$ cat config.mk
export PLATFORM = asap7
export DESIGN_NAME = fifo_rd_fwft_flat
export DESIGN_NICKNAME = d
export VERILOG_FILES = /design/src/rtl/fifo_rd_fwft_if.sv /design/src/rtl/fifo_rd_fwft.sv /design/src/flat_wrapper.sv
export SDC_FILE = /design/constraint.sdc
export NUM_CORES = 1
export LEC_CHECK = 0
export BUFFER_PORTS_ARGS = -buffer_cell BUFx2_ASAP7_75t_R
export CORE_AREA = 1 1 6.7 6.9
export CORNER = BC
export CTS_BUF_LIST = BUFx8_ASAP7_75t_R BUFx16f_ASAP7_75t_R
export CTS_CLUSTER_SIZE = 10
export DETAILED_ROUTE_END_ITERATION = 16
export DIE_AREA = 0 0 7.7 7.9
export PLACE_DENSITY = 0.83
export REMOVE_ABC_BUFFERS = 1
export SLEW_MARGIN = 20
export SYNTH_ARGS = -nofsm -noshare
export SYNTH_HDL_FRONTEND = slang
export SYNTH_SLANG_ARGS = --single-unit
$ cat constraint.sdc
# times in ps, capacitances in fF
create_clock -name rd_clk -period 570 [get_ports rd_clk]
set_clock_uncertainty 15 [all_clocks]
set_input_delay 142.5 -clock rd_clk [delete_from_list [all_inputs] [get_ports rd_clk]]
set_output_delay 142.5 -clock rd_clk [all_outputs]
set_load 1 [all_outputs]
$ cat src/rtl/fifo_rd_fwft_if.sv
// Read-side FIFO adapter bus: pop/data port toward the FIFO,
// valid/ready stream toward the consumer.
interface fifo_rd_fwft_if #(
  parameter int DATA_W = 8
);
  logic              fifo_empty;
  logic [DATA_W-1:0] fifo_rdata;
  logic              fifo_rd_en;
  logic              m_valid;
  logic [DATA_W-1:0] m_data;
  logic              m_ready;
  logic [1:0]        m_level;

  modport master (
    input  fifo_empty,
    input  fifo_rdata,
    input  m_ready,
    output fifo_rd_en,
    output m_valid,
    output m_data,
    output m_level
  );

  modport slave (
    output fifo_empty,
    output fifo_rdata,
    output m_ready,
    input  fifo_rd_en,
    input  m_valid,
    input  m_data,
    input  m_level
  );
endinterface

$ cat src/rtl/fifo_rd_fwft.sv
// First-word-fall-through read adapter: turns one-cycle-latency
// FIFO pops into a valid/ready stream through a 2-entry skid buffer.
module fifo_rd_fwft #(
  parameter int DATA_W = 8
) (
  input logic            rd_clk,
  input logic            rd_reset,
  fifo_rd_fwft_if.master bus
);
  logic [1:0]        occ;
  logic              inflight;
  logic [DATA_W-1:0] head;
  logic [DATA_W-1:0] tail;

  logic       deq;
  logic [2:0] credit;
  logic       rd_en;
  logic       to_head;

  assign deq = (occ != 2'd0) && bus.m_ready;

  // occ + inflight never exceeds 2, so this cannot wrap
  assign credit = 3'd2 - {1'b0, occ} - {2'b0, inflight}
                + {2'b0, deq};

  assign rd_en = !bus.fifo_empty && (credit != 3'd0)
               && !rd_reset;

  assign to_head = (occ == 2'd0)
                 || ((occ == 2'd1) && deq);

  always_ff @(posedge rd_clk or posedge rd_reset) begin
    if (rd_reset) begin
      occ      <= 2'd0;
      inflight <= 1'b0;
      head     <= '0;
      tail     <= '0;
    end else begin
      inflight <= rd_en;
      occ      <= occ + {1'b0, inflight} - {1'b0, deq};
      if (deq && (occ == 2'd2)) begin
        head <= tail;
      end
      if (inflight) begin
        if (to_head) begin
          head <= bus.fifo_rdata;
        end else begin
          tail <= bus.fifo_rdata;
        end
      end
    end
  end

  assign bus.fifo_rd_en = rd_en;
  assign bus.m_valid    = (occ != 2'd0);
  assign bus.m_data     = head;
  assign bus.m_level    = occ;
endmodule
$ cat src/flat_wrapper.sv
// flat-port wrapper written by rule: the top's interface ports become plain ports
module fifo_rd_fwft_flat 
#(
  parameter int DATA_W = 8
)
  (rd_clk, rd_reset, bus_fifo_empty, bus_fifo_rdata, bus_m_ready, bus_fifo_rd_en, bus_m_valid, bus_m_data, bus_m_level);
  fifo_rd_fwft_if #(.DATA_W(DATA_W)) bus_i ();
  input logic rd_clk;
  input logic rd_reset;
  input wire logic [$bits(bus_i.fifo_empty)-1:0] bus_fifo_empty;
  input wire logic [$bits(bus_i.fifo_rdata)-1:0] bus_fifo_rdata;
  input wire logic [$bits(bus_i.m_ready)-1:0] bus_m_ready;
  output wire logic [$bits(bus_i.fifo_rd_en)-1:0] bus_fifo_rd_en;
  output wire logic [$bits(bus_i.m_valid)-1:0] bus_m_valid;
  output wire logic [$bits(bus_i.m_data)-1:0] bus_m_data;
  output wire logic [$bits(bus_i.m_level)-1:0] bus_m_level;
  assign bus_i.fifo_empty = bus_fifo_empty;
  assign bus_i.fifo_rdata = bus_fifo_rdata;
  assign bus_i.m_ready = bus_m_ready;
  assign bus_fifo_rd_en = bus_i.fifo_rd_en;
  assign bus_m_valid = bus_i.m_valid;
  assign bus_m_data = bus_i.m_data;
  assign bus_m_level = bus_i.m_level;
  fifo_rd_fwft #(.DATA_W(DATA_W)) u_core (.rd_clk(rd_clk), .rd_reset(rd_reset), .bus(bus_i));
endmodule
$ cat asap7_excerpts/config.mk
# Excerpt of asap7/config.mk
# The design's config.mk overrides what is set with ?=.
export DONT_USE_CELLS          = *x1p*_ASAP7* *xp*_ASAP7*
export DONT_USE_CELLS          += SDF* ICG*
export MIN_ROUTING_LAYER       ?= M2
export MIN_CLK_ROUTING_LAYER   ?= M4
export MAX_ROUTING_LAYER       ?= M7
$ cat asap7_excerpts/tech.lef
# Excerpt of asap7/lef/asap7_tech_1x_201209.lef
LAYER M2
  TYPE ROUTING ;
  DIRECTION HORIZONTAL ;
  WIDTH 0.018 ;
  PITCH 0.045 0.036 ;
END M2
LAYER M3
  TYPE ROUTING ;
  DIRECTION VERTICAL ;
  PITCH 0.036 ;
  WIDTH 0.018 ;
END M3
LAYER M4
  TYPE ROUTING ;
  DIRECTION HORIZONTAL ;
  PITCH 0.048 ;
  WIDTH 0.024 ;
END M4
LAYER M5
  TYPE ROUTING ;
  DIRECTION VERTICAL ;
  PITCH 0.048 ;
  WIDTH 0.024 ;
END M5
LAYER M6
  TYPE ROUTING ;
  DIRECTION HORIZONTAL ;
  PITCH 0.064 ;
  WIDTH 0.032 ;
END M6
LAYER M7
  TYPE ROUTING ;
  DIRECTION VERTICAL ;
  PITCH 0.064 ;
  WIDTH 0.032 ;
  TYPE ROUTING ;
  DIRECTION VERTICAL ;
END M7
# Excerpt of asap7/lef/asap7sc7p5t_28_R_1x_220121a.lef
SITE asap7sc7p5t
  CLASS CORE ;
  SIZE 0.054 BY 0.270 ;
END asap7sc7p5t
$ cat asap7_excerpts/setRC.tcl
# Excerpt of asap7/setRC.tcl
# Resistance in kohm and capacitance in fF, per um of wire. Final timing uses extracted values instead.
set_layer_rc -layer M2 -resistance 4.62311E-02 -capacitance 1.84542E-01
set_layer_rc -layer M3 -resistance 3.63251E-02 -capacitance 1.53955E-01
set_layer_rc -layer M4 -resistance 2.03083E-02 -capacitance 1.89434E-01
set_layer_rc -layer M5 -resistance 1.93005E-02 -capacitance 1.71593E-01
set_layer_rc -layer M6 -resistance 1.18619E-02 -capacitance 1.76146E-01
set_layer_rc -layer M7 -resistance 1.25311E-02 -capacitance 1.47030E-01
set_wire_rc -signal -resistance 3.23151E-02 -capacitance 1.73323E-01
set_wire_rc -clock -resistance 5.13971E-02 -capacitance 1.44549E-01
$ cat asap7_excerpts/cells.lib
/* Parts of the Liberty data used for synthesis and timing (excerpt, values as in the source). It
   holds, for a selection of cell families, the type with the most total area after synthesis of run
   1. Some cells of the worst setup path after synthesis of run 1 are included. Some of that path's
   arcs have their delay table, in full. The other tables are samples, cut to their first index
   points. All files have the units and conditions of the first. Other cells, attributes and tables
   are omitted. */
/* asap7/lib/NLDM/asap7sc7p5t_AO_RVT_FF_nldm_211120.lib.gz */
library (asap7sc7p5t_AO_RVT_FF_nldm_211120) {
  delay_model : table_lookup;
  capacitive_load_unit (1,ff);
  leakage_power_unit : "1pW";
  time_unit : "1ps";
  voltage_unit : "1V";
  nom_temperature : 0;
  nom_voltage : 0.77;
  operating_conditions (PVT_0P77V_0C) {
    process : 1;
    temperature : 0;
    voltage : 0.77;
  }
  lu_table_template (delay_template_7x7_x1) {
    variable_1 : input_net_transition;
    variable_2 : total_output_net_capacitance;
  }
  power_lut_template (power_template_7x7_x1) {
    variable_1 : input_transition_time;
    variable_2 : total_output_net_capacitance;
  }
  cell (AO21x1_ASAP7_75t_R) {
    area : 0.08748;
    pin (Y) {
      direction : output;
      function : "(A1 * A2) + (B)";
      timing () {
        related_pin : "A2";
        timing_sense : positive_unate;
        timing_type : combinational;
        cell_fall (delay_template_7x7_x1) {
          index_1 ("5, 10, 20, 40, 80, 160, 320");
          index_2 ("0.72, 1.44, 2.88, 5.76, 11.52, 23.04, 46.08");
          values ( \
            "13.5205, 15.6911, 19.4653, 26.3651, 39.7711, 66.3741, 119.53", \
            "14.8948, 17.0571, 20.8193, 27.7271, 41.1169, 67.7302, 120.902", \
            "17.4909, 19.6835, 23.4778, 30.3877, 43.7983, 70.4115, 123.585", \
            "21.1703, 23.4258, 27.2584, 34.3194, 47.8001, 74.4034, 127.569", \
            "26.5069, 28.8672, 32.8303, 39.9146, 53.4545, 80.2446, 133.423", \
            "34.1768, 36.7735, 40.9373, 48.097, 61.5962, 88.3598, 141.811", \
            "45.7735, 48.6897, 53.2838, 60.7222, 74.4077, 100.927, 154.238" \
          );
        }
      }
    }
    pin (A1) {
      direction : input;
      capacitance : 0.620008;
    }
    pin (A2) {
      direction : input;
      capacitance : 0.634173;
    }
    pin (B) {
      direction : input;
      capacitance : 0.634463;
    }
  }
  cell (AO31x2_ASAP7_75t_R) {
    area : 0.23328;
    leakage_power () {
      value : 141.733;
    }
    pin (Y) {
      direction : output;
      function : "(A1 * A2 * A3) + (B)";
      internal_power () {
        related_pin : "B";
        when : "(!A1 * !A2 * !A3)";
        rise_power (power_template_7x7_x1) {
          index_1 ("5, 10");
          index_2 ("1.44, 2.88, 5.76");
          values ( \
            "0.177666, 0.188503, 0.199898", \
            "0.165743, 0.174831, 0.186304" \
          );
        }
      }
    }
    pin (A1) {
      direction : input;
      capacitance : 1.23661;
    }
    pin (A2) {
      direction : input;
      capacitance : 1.15767;
    }
    pin (A3) {
      direction : input;
      capacitance : 1.1476;
    }
    pin (B) {
      direction : input;
      capacitance : 0.995971;
    }
  }
}
/* asap7/lib/NLDM/asap7sc7p5t_OA_RVT_FF_nldm_211120.lib.gz */
library (asap7sc7p5t_OA_RVT_FF_nldm_211120) {
  lu_table_template (delay_template_7x7_x1) {
    variable_1 : input_net_transition;
    variable_2 : total_output_net_capacitance;
  }
  cell (OA211x2_ASAP7_75t_R) {
    area : 0.11664;
    pin (Y) {
      direction : output;
      function : "(A1 * B * C) + (A2 * B * C)";
      timing () {
        related_pin : "A2";
        timing_sense : positive_unate;
        timing_type : combinational;
        cell_fall (delay_template_7x7_x1) {
          index_1 ("5, 10, 20, 40, 80, 160, 320");
          index_2 ("1.44, 2.88, 5.76, 11.52, 23.04, 46.08, 92.16");
          values ( \
            "22.2619, 25.0591, 29.6048, 37.3094, 51.3001, 78.3218, 131.979", \
            "23.5575, 26.3436, 30.8953, 38.6125, 52.609, 79.6357, 133.335", \
            "26.6167, 29.4031, 33.9049, 41.622, 55.6125, 82.6471, 136.315", \
            "32.2548, 35.0184, 39.5436, 47.3294, 61.2242, 88.2751, 141.917", \
            "40.6716, 43.6046, 48.3554, 56.2732, 70.4795, 97.5142, 151.143", \
            "52.8442, 56.0481, 61.1071, 69.2472, 83.2346, 110.642, 164.012", \
            "70.808, 74.3536, 79.8881, 88.4913, 102.952, 129.892, 183.625" \
          );
        }
      }
    }
    pin (A1) {
      direction : input;
      capacitance : 0.541166;
    }
    pin (A2) {
      direction : input;
      capacitance : 0.570419;
    }
    pin (B) {
      direction : input;
      capacitance : 0.437017;
    }
    pin (C) {
      direction : input;
      capacitance : 0.447261;
    }
  }
  cell (OA21x2_ASAP7_75t_R) {
    area : 0.10206;
    leakage_power () {
      value : 118.393;
    }
    pin (Y) {
      direction : output;
      function : "(A1 * B) + (A2 * B)";
    }
    pin (A1) {
      direction : input;
      capacitance : 0.618357;
    }
    pin (A2) {
      direction : input;
      capacitance : 0.64849;
    }
    pin (B) {
      direction : input;
      capacitance : 0.636321;
    }
  }
}
/* asap7/lib/NLDM/asap7sc7p5t_SIMPLE_RVT_FF_nldm_211120.lib.gz */
library (asap7sc7p5t_SIMPLE_RVT_FF_nldm_250407) {
  cell (OR3x1_ASAP7_75t_R) {
    area : 0.08748;
    cell_leakage_power : 72.8067;
    leakage_power () {
      value : 72.8067;
    }
    pin (Y) {
      direction : output;
      function : "(A) + (B) + (C)";
    }
    pin (A) {
      direction : input;
      capacitance : 0.653695;
    }
    pin (B) {
      direction : input;
      capacitance : 0.613187;
    }
    pin (C) {
      direction : input;
      capacitance : 0.646268;
    }
  }
}
/* asap7/lib/NLDM/asap7sc7p5t_SEQ_RVT_FF_nldm_220123.lib */
library (asap7sc7p5t_SEQ_RVT_FF_nldm_220123) {
  power_lut_template (passive_power_template_7x1) {
    variable_1 : input_transition_time;
  }
  cell (DFFASRHQNx1_ASAP7_75t_R) {
    area : 0.37908;
    leakage_power () {
      value : 190.671;
    }
    pin (QN) {
      direction : output;
      function : "IQN";
    }
    pin (CLK) {
      direction : input;
      capacitance : 0.503152;
      internal_power () {
        when : "(!D * !RESETN * !SETN * !QN)";
        rise_power (passive_power_template_7x1) {
          index_1 ("5, 10, 20");
          values ( \
            "0.3345, 0.32966, 0.324972" \
          );
        }
      }
    }
    pin (D) {
      direction : input;
      capacitance : 0.623429;
    }
    pin (RESETN) {
      direction : input;
      capacitance : 0.802909;
    }
    pin (SETN) {
      direction : input;
      capacitance : 1.16446;
    }
    ff (IQN,IQNN) {
      clear : "!SETN";
      clocked_on : "CLK";
      next_state : "!D";
      preset : "!RESETN";
    }
  }
}
## Use of the excerpt's cells after synthesis of run 1

Cells by type:

| cell type | number | total area (um^2) |
|---|---|---|
| DFFASRHQNx1 | 19 | 7.203 |
| AO31x2 | 8 | 1.866 |
| OR3x1 | 17 | 1.487 |
| OA21x2 | 10 | 1.021 |
| AO21x1 | 2 | 0.175 |
| OA211x2 | 1 | 0.117 |
| other types (17) | 58 | 5.365 |
| all cells | 115 | 17.234 |

## Cell delays on the worst setup path before layout of run 1

OpenSTA, ideal clock, no wires.

- Kind: input -> output
- Input arrival: 142.5 ps

Arcs:

| cell type | timing arc | edge in and out | input slew (ps) | load (fF) | arc delay (ps) | output arrival (ps) |
|---|---|---|---|---|---|---|
| NAND2x2 | B->Y | rise->fall | 0.0 | 5.87 | 8.3 | 150.8 |
| BUFx3 | A->Y | fall->fall | 16.4 | 9.91 | 23.6 | 174.4 |
| AO21x1 | A2->Y | fall->fall | 19.5 | 0.57 | 16.9 | 191.3 |
| OA211x2 | A2->Y | fall->fall | 6.8 | 1.62 | 23.1 | 214.4 |

- Arrival: 214.4 ps
- Data required time: 412.5 ps
- Setup slack: 198.1 ps

==> results of run 1 <==
[final cells by class]
type,instances,area (µm²),share of cell area [%]
repair buffers,24,1.764,8.563
tie cells,19,0.8311,4.034
inverters,21,0.9185,4.459
multi-input cells,65,8.092,39.28
clock inverters,1,0.04374,0.2123
flip-flops and latches,19,7.203,34.96
clock buffers,3,0.5249,2.548
well taps,42,1.225,5.945
[metrics by stage]
| step | std cells | hold slack, ps | power, W | utilization, % |
|---|---|---|---|---|
| after CTS | 194 | 34.59 | 0.0002151 | 64.08 |
| after floorplan | 124 | 32.64 | 0.0001539 | - |
| final | 194 | 34.37 | 0.0002141 | 64.08 |
| after global routing | 194 | 35.65 | 0.0002210 | 64.08 |
| after detailed placement | 190 | 34.28 | 0.0001748 | 62.31 |
| after global placement | 190 | 33.89 | 0.0001727 | 62.31 |
[report_power, final]
part,internal (W),switching [W],total (W)
clock,0.0000243,0.0000165,0.0000408
sequential,0.0000775,0.0000132,0.0000906
combinational,0.0000433,0.0000393,0.0000826
total,0.000145,0.0000690,0.000214
[synth_stat cells]
cell type	count	share of area, %
AND2x2	1	0.51
AND4x1	1	0.59
AND4x2	8	5.4
AO21x1	2	1.0
AO31x2	8	11
AOI211x1	1	1.0
BUFx12f	1	1.5
BUFx2	3	1.3
BUFx3	4	2.0
BUFx6f	1	0.85
DFFASRHQNx1	19	42
INVx1	21	5.3
NAND2x1	1	0.51
NAND2x2	1	0.85
NAND3x2	1	1.7
NOR2x1	2	1.0
OA211x2	1	0.68
OA21x2	10	5.9
OAI21x1	8	5.4
OR2x6	1	1.0
OR3x1	17	8.6
TIEHIx1	1	0.25
XNOR2x2	2	1.9
[logic make-up after synthesis]
group / Yosys count / share of synthesized area, %
xor+xnor: 2 / 1.861
other cells: 1 / 0.2538
flops: 19 / 41.79
compound gates: 30 / 24.87
buf+inv: 30 / 11.00
simple gates: 33 / 20.22
[metal layers]
layer / vias to the layer above / track usage [%] / wire (µm)
M1: 444 / - / -
M2: 638 / 13.30 / 106
M3: 63 / 13.80 / 159
M4: 14 / 2.461 / 28
M5: 0 / 2.094 / 9
M6: 0 / 0 / 0
M7: - / 0 / 0
[sequential cells by signal (all words and copies together), names as in the netlist]
name,flops
u_core.bus.m_data,8
u_core.bus.m_level,2
u_core.inflight,1
u_core.tail,8
[placed cells by master (no fill, tap or decap), drive strengths merged]
cell type and count:
AND2 1, AND4 9, AO21 2, AO31 8, AOI211 1, BUF 27
DFFASRHQN 19, INV 22, NAND2 2, NAND3 1, NOR2 2, OA21 10
OA211 1, OAI21 8, OR2 1, OR3 17, TIEHI 19, XNOR2 2
[critical path, cell delays in order]
cell and delay, ps:
BUFx2 18, OR2x6 26, OR3x1 21, OA211x2 28
BUFx2 15
[worst max-delay path by stage]
stage,startpoint,end,slack [ps],cells after the start
3_5_place_dp,bus_m_ready,bus_fifo_rd_en,160,5
5_1_grt,bus_m_ready,bus_fifo_rd_en,157,5
6_report,bus_m_ready,bus_fifo_rd_en,161,5
2_1_floorplan,bus_m_ready,bus_fifo_rd_en,200,3
3_3_place_gp,bus_m_ready,bus_fifo_rd_en,161,5
4_1_cts,bus_m_ready,bus_fifo_rd_en,160,5
==> flow_summary.ini, run 1 <==
[placed_design]
place_area_um2 = 20.03
gp_congestion = 0.4944
post-dp-hpwl_um = 226.3
dpl_worst_slack_ps = 160.3
io_buffers = 23

[sta]
rsz0062_at_grt = no
min_period_ps = 409.1
period_share_pct = 71.77
fmax_ghz = 2.445
relSlewSlack_pct = 63.08
setup_ws_ps = 160.9
hold_violations = 0
final_max_slew_viol_count = 0
setup-tns-final_ps = 0
setup_viol = 0
worst_pin_slew_ps = 118.1

[cts]
cts_setup_buffers = 0
insertion_delay_ps = 34
hold_buffers = 0
ctsResizeCount = 0
ctsRootBufferMaster = BUFx8
clk_pin_slew_ps = 11
cts_made_buffers = 3
cts_tree = done
cts.sinks = 19
ctsLongestPathBuffers = 2
cts_htree_levels = 1

[final_layout]
nets = 165
fill_cells = 166
diodes = 0
drive_gt1_share_pct = 39.47
syn_to_final_growth_pct = 19.54
fin_area_um2 = 20.60

[pwr]
p_leak_nw = 9.157
peakVddDrop_uv = 5033
pwr_density_cell_nw_per_um2 = 10390

[critical_path]
worst_ep_arrival_time_ps = 252
rr_worst_depth = 3
start_kind = input port
crit_type = input port to primary output
cp_max_fo = 11
worstPathRequired_ps = 413
reg2reg_to = u_core.bus.m_data[3]
reg2reg_from = u_core.inflight
rrSetupSlack_ps = 350
crit_path_end_kind = primary output

[grt]
grt_use_total_pct = 6.506
grt_pass1_wl_um = 507
grt_start_max_net_pins = 32
grt.overflow.total = 0
grt_pass1_vias = 1143

[detailed_routing]
vias_per_cell = 5.974
ant_nets = 0
wl_um = 303
first_pass_iters = 2
wl_per_cell_um = 1.562
drc = 0
drtIter0Drc = 52
vias = 1159

[floorplan]
ios = 24
initial_utilization_pct = 53.61
die_w_um = 7.700
core_area_um2 = 32.15
dieArea_um2 = 60.83
die_y_um = 7.900
num_rows = 21

[run_status]
status = finished, final reports clean

[logic_synthesis]
syn-cell-area_um2 = 17.23
synthDistinctLibCells = 23
synth_cells = 115
synth-seq-area-share_pct = 41.79
ys_ff_latch = 19
syn_area_per_cell_um2 = 0.1499
ys_warn_count = 1

[hold_path]
hold_depth = 2
min_path_type = flop to flop
min_to = u_core.tail[6]
hp-start = u_core.tail[6]

[job]
max-cap-violations = 0
Note: power is estimated with default switching activity, not from simulation.
==> run 2, diff against run 1 <==
CORE_AREA = 1 1 5.3 9.7   (was 1 1 6.7 6.9)
DIE_AREA = 0 0 6.3 10.7   (was 0 0 7.7 7.9)
PLACE_DENSITY = 0.78   (was 0.83)
clock period = 335 ps   (was 570 ps; I/O delays follow)
==> flow_summary.ini, run 2 (synthesis results as in run 1) <==
[run_status]
status = finished, final reports clean

[final_layout]
seq_area_um2 = 7.203
fin_area_um2 = 21.36
multi_input_area_um2 = 8.092
drive_gt1_share_pct = 40.26
nets = 167
diodes = 0
fill_cells = 204
final_common_cell = BUFx2
syn_to_final_growth_pct = 23.94
layout_common_cells = BUFx2, INVx1, DFFASRHQNx1, TIEHIx1, OR3x1

[grt]
grt_start_max_net_pins = 26
grt.overflow.total = 0
grt_use_total_pct = 5.699
grt_pass1_vias = 1199
grt_pass1_wl_um = 501

[critical_path]
worst_ep_arrival_time_ps = 198
worstPathRequired_ps = 236
worstPathCellList = OR2x6, OR3x1, OA211x2, BUFx2
start_kind = flop
crit_buf_inv = 1
cpPeakStageDelay_ps = 64
slowest_stage = DFFASRHQNx1
cp_max_fo = 11
crit_path_end_kind = primary output
crit_family = flip-flops
crit_type = flop to primary output

[hold_path]
min_path_type = flop to flop

[floorplan]
num_rows = 31
core_area_um2 = 35.71
die_y_um = 10.70
dieArea_um2 = 67.41
initial_utilization_pct = 48.27
ios = 24
die_w_um = 6.300

[sta]
rsz0062_at_grt = no
setup-tns-final_ps = 0
final_max_slew_viol_count = 0
min_period_ps = 296.9
relSlewSlack_pct = 64.44
worst_pin_slew_ps = 113.8
timing.hold.ws_ps = 34.66
fmax_ghz = 3.368
setup_viol = 0
period_share_pct = 88.63
setup_ws_ps = 38.07
hold_violations = 0

[cts]
cts_htree_levels = 1
ctsRootBufferMaster = BUFx8
cts_made_buffers = 3
cts.sinks = 19
clk_pin_slew_ps = 11
cts_setup_buffers = 0
ctsLongestPathBuffers = 2
hold_buffers = 0
insertion_delay_ps = 33
cts_tree = done
ctsResizeCount = 0

[detailed_routing]
drc = 0
vias = 1172
wl_per_cell_um = 1.389
first_pass_iters = 2
wl_um = 300
ant_nets = 0
drtIter0Drc = 22
vias_per_cell = 5.426

[placed_design]
post-dp-hpwl_um = 238.1
gp_congestion = 0.5164
dpl_worst_slack_ps = 42.29
io_buffers = 23
place_area_um2 = 20.79

[pwr]
p_leak_nw = 9.308
pwr_density_cell_nw_per_um2 = 17040
peakVddDrop_uv = 4981
fin_total_pwr_w = 0.0003639

[job]
max-cap-violations = 0
run 2: changes by cell type in the layout (fill, tap and decap cells not counted), sizes merged:
| cell | delta |
|---|---|
| BUF | +2 |
run 2: path summary, 6_finish.rpt:
kind                                        from              endpoint  slack, ps  depth (start not counted)
setup / recovery           u_core.bus.m_level[0]        bus_fifo_rd_en         38                          4
hold / removal                    u_core.tail[0]        u_core.tail[0]         35                          2
setup reg to reg                 u_core.inflight  u_core.bus.m_data[2]        138                          4
hold reg to reg                   u_core.tail[0]        u_core.tail[0]         35                          2
max in group asynchronous               rd_reset  u_core.bus.m_data[4]        223                          2
min in group asynchronous               rd_reset        u_core.tail[6]         64                          2
run 2: per-stage QoR:
| stage | util [%] | instances |
|---|---|---|
| after floorplan | - | 124 |
| after global placement | 58.23 | 212 |
| after detailed placement | 58.23 | 212 |
| after CTS | 59.82 | 216 |
| after global routing | 59.82 | 216 |
| final | 59.82 | 216 |
run 2: power by group:
part            total, W  internal [W]  switching (W)  leakage [nW]
registers       0.000154      0.000132      0.0000222          2.24
logic           0.000141     0.0000748      0.0000662          6.60
clock network  0.0000689     0.0000413      0.0000275         0.473
run 2: cell type report:
class                           instances  share of cell area, %
Tap cell                               62                  8.464
Inverter                               21                  4.300
Sequential cell                        19                  33.72
Clock buffer                            3                  2.457
Multi-Input combinational cell         65                  37.88
Timing Repair Buffer                   26                  9.078
Tie cell                               19                  3.891
Clock inverter                          1                 0.2048
run 2: layer usage:
metal / routed length (µm) / vias up / share of wire (%) / global-route usage, %
M5: 19 / 0 / 6.3 / 2.932
M3: 168 / 79 / 56 / 13.59
M1: - / 448 / - / -
M4: 20 / 20 / 6.7 / 1.035
M2: 91 / 625 / 30 / 9.751
M7: 0 / - / 0 / 0
M6: 0 / 0 / 0 / 0
run 2: worst register-to-register path, stage delays in order, from the launching register on:
cell	delay (ps)
DFFASRHQNx1	72
INVx1	18
BUFx3	25
NAND3x2	31
AO31x2	23
==> run 3, diff against run 2 <==
SETUP_SLACK_MARGIN = 40.0   (was not set)
==> flow_summary.ini, run 3 (synthesis results as in run 1) <==
[run_status]
status = finished, final reports clean

[critical_path]
worstPathCellList = BUFx2, OR2x6, OR3x1, OA211x2, BUFx2
slowest_stage = OA211x2
start_kind = input port
crit_path_end = bus_fifo_rd_en
rr_worst_depth = 4
rrSetupSlack_ps = 139
crit_path_end_kind = primary output
critPathLaunch = bus_m_ready
cp_max_fo = 6
reg2reg_to = u_core.bus.m_data[2]
worstPathRequired_ps = 236
crit_type = input port to primary output
reg2reg_from = u_core.inflight
cpPeakStageDelay_ps = 28
crit_top_cell = BUFx2
worst_ep_arrival_time_ps = 190

[floorplan]
die_y_um = 10.70
die_w_um = 6.300
core_area_um2 = 35.71
initial_utilization_pct = 48.27
ios = 24
num_rows = 31
dieArea_um2 = 67.41

[final_layout]
final_common_cell = BUFx2
drive_gt1_share_pct = 41.77
syn_to_final_growth_pct = 26.31
diodes = 0
nets = 171
layout_common_cells = BUFx2, INVx1, DFFASRHQNx1, TIEHIx1, OR3x1

[sta]
period_share_pct = 86.15
rsz0062_at_grt = no
setup_viol = 0
timing.hold.ws_ps = 34.46
setup_ws_ps = 46.41
final_max_slew_viol_count = 0
setup-tns-final_ps = 0
min_period_ps = 288.6
hold_violations = 0
worst_pin_slew_ps = 114.4
relSlewSlack_pct = 64.24
fmax_ghz = 3.465

[cts]
clk_pin_slew_ps = 11
cts_htree_levels = 1
cts_tree = done
cts_made_buffers = 3
ctsRootBufferMaster = BUFx8
insertion_delay_ps = 33
ctsLongestPathBuffers = 2
cts.sinks = 19
ctsResizeCount = 0
hold_buffers = 0

[pwr]
pwr-share-comb_pct = 40.7
switchingPower_w = 0.0001175
switching_share_pct = 31.64
seq_power_share_pct = 40.8
p_int_w = 0.0002537
pwr_density_cell_nw_per_um2 = 17050
p_leak_nw = 9.747
clkPwrFrac_pct = 18.5
peakVddDrop_uv = 4971
fin_total_pwr_w = 0.0003712

[job]
max-cap-violations = 0

[detailed_routing]
vias = 1213
drc = 0
drtIter0Drc = 13
wl_um = 312
vias_per_cell = 5.514
wl_per_cell_um = 1.418
ant_nets = 0
first_pass_iters = 3

[hold_path]
min_path_type = flop to flop

[grt]
grt.overflow.total = 0
grt_use_total_pct = 5.891
grt_pass1_wl_um = 515
grt_pass1_vias = 1224
grt_start_max_net_pins = 26

[placed_design]
dpl_worst_slack_ps = 42.29
post-dp-hpwl_um = 238.1
io_buffers = 23
gp_congestion = 0.5164
-- run 3: power by group through the flow --
stage | combinational [W] | clock, W | sequential [W]
global placement | 0.000139 | 0 | 0.000156
detailed placement | 0.000141 | 0 | 0.000156
CTS | 0.000151 | 0.0000694 | 0.000152
floorplan | 0.000105 | 0 | 0.000157
finish | 0.000151 | 0.0000686 | 0.000152
global route | 0.000158 | 0.0000714 | 0.000154
-- run 3: what timing repair did --
action,4_1_cts,5_1_grt
endpoints found under the setup margin,1,1
setup buffers,3,1
pin swaps,0,1
-- run 3: area by class of cell --
cell class,count,area (µm²)
fillers,202,13.94
multi-input cells,65,8.092
flip-flops and latches,19,7.203
repair buffers,30,2.347
well taps,62,1.808
inverters,21,0.9185
tie cells,19,0.8311
clock buffers,3,0.5249
clock inverters,1,0.04374
-- run 3: worst min-delay path by stage --
stage	startpoint	cells past startpoint	endpoint	slack (ps)
finish	u_core.tail[0]	2	u_core.tail[0]	34
global route	u_core.tail[4]	2	u_core.tail[4]	36
detailed placement	u_core.tail[4]	2	u_core.tail[4]	34
floorplan	u_core.tail[6]	2	u_core.tail[6]	33
global placement	u_core.tail[2]	2	u_core.tail[2]	34
CTS	u_core.tail[4]	2	u_core.tail[4]	35
-- run 3: routing by layer --
layer  vias up  part of all wire (%)  wire length [µm]  GRT usage, %
M2         668                    30                95         10.08
M1         455                     -                 -             -
M5           0                   6.1                19         2.807
M6           0                     0                 0             0
M4          20                   6.1                19        0.9744
M7           -                     0                 0             0
M3          70                    57               178         14.28
-- run 3: critical path, delay by kind of cell --
family	cells	cell delay (ps)
AND/OR/NAND/NOR	2	43
buffers and inverters	2	34
AO/OA/AOI/OAI	1	28
-- run 3: through the flow --
stage / util, % / cell area (µm²) / cells
3_5_place_dp: 58.23 / 20.79 / 212
3_3_place_gp: 58.23 / 20.79 / 212
6_report: 60.96 / 21.77 / 220
2_1_floorplan: - / 17.04 / 124
4_1_cts: 60.72 / 21.68 / 219
5_1_grt: 60.96 / 21.77 / 220
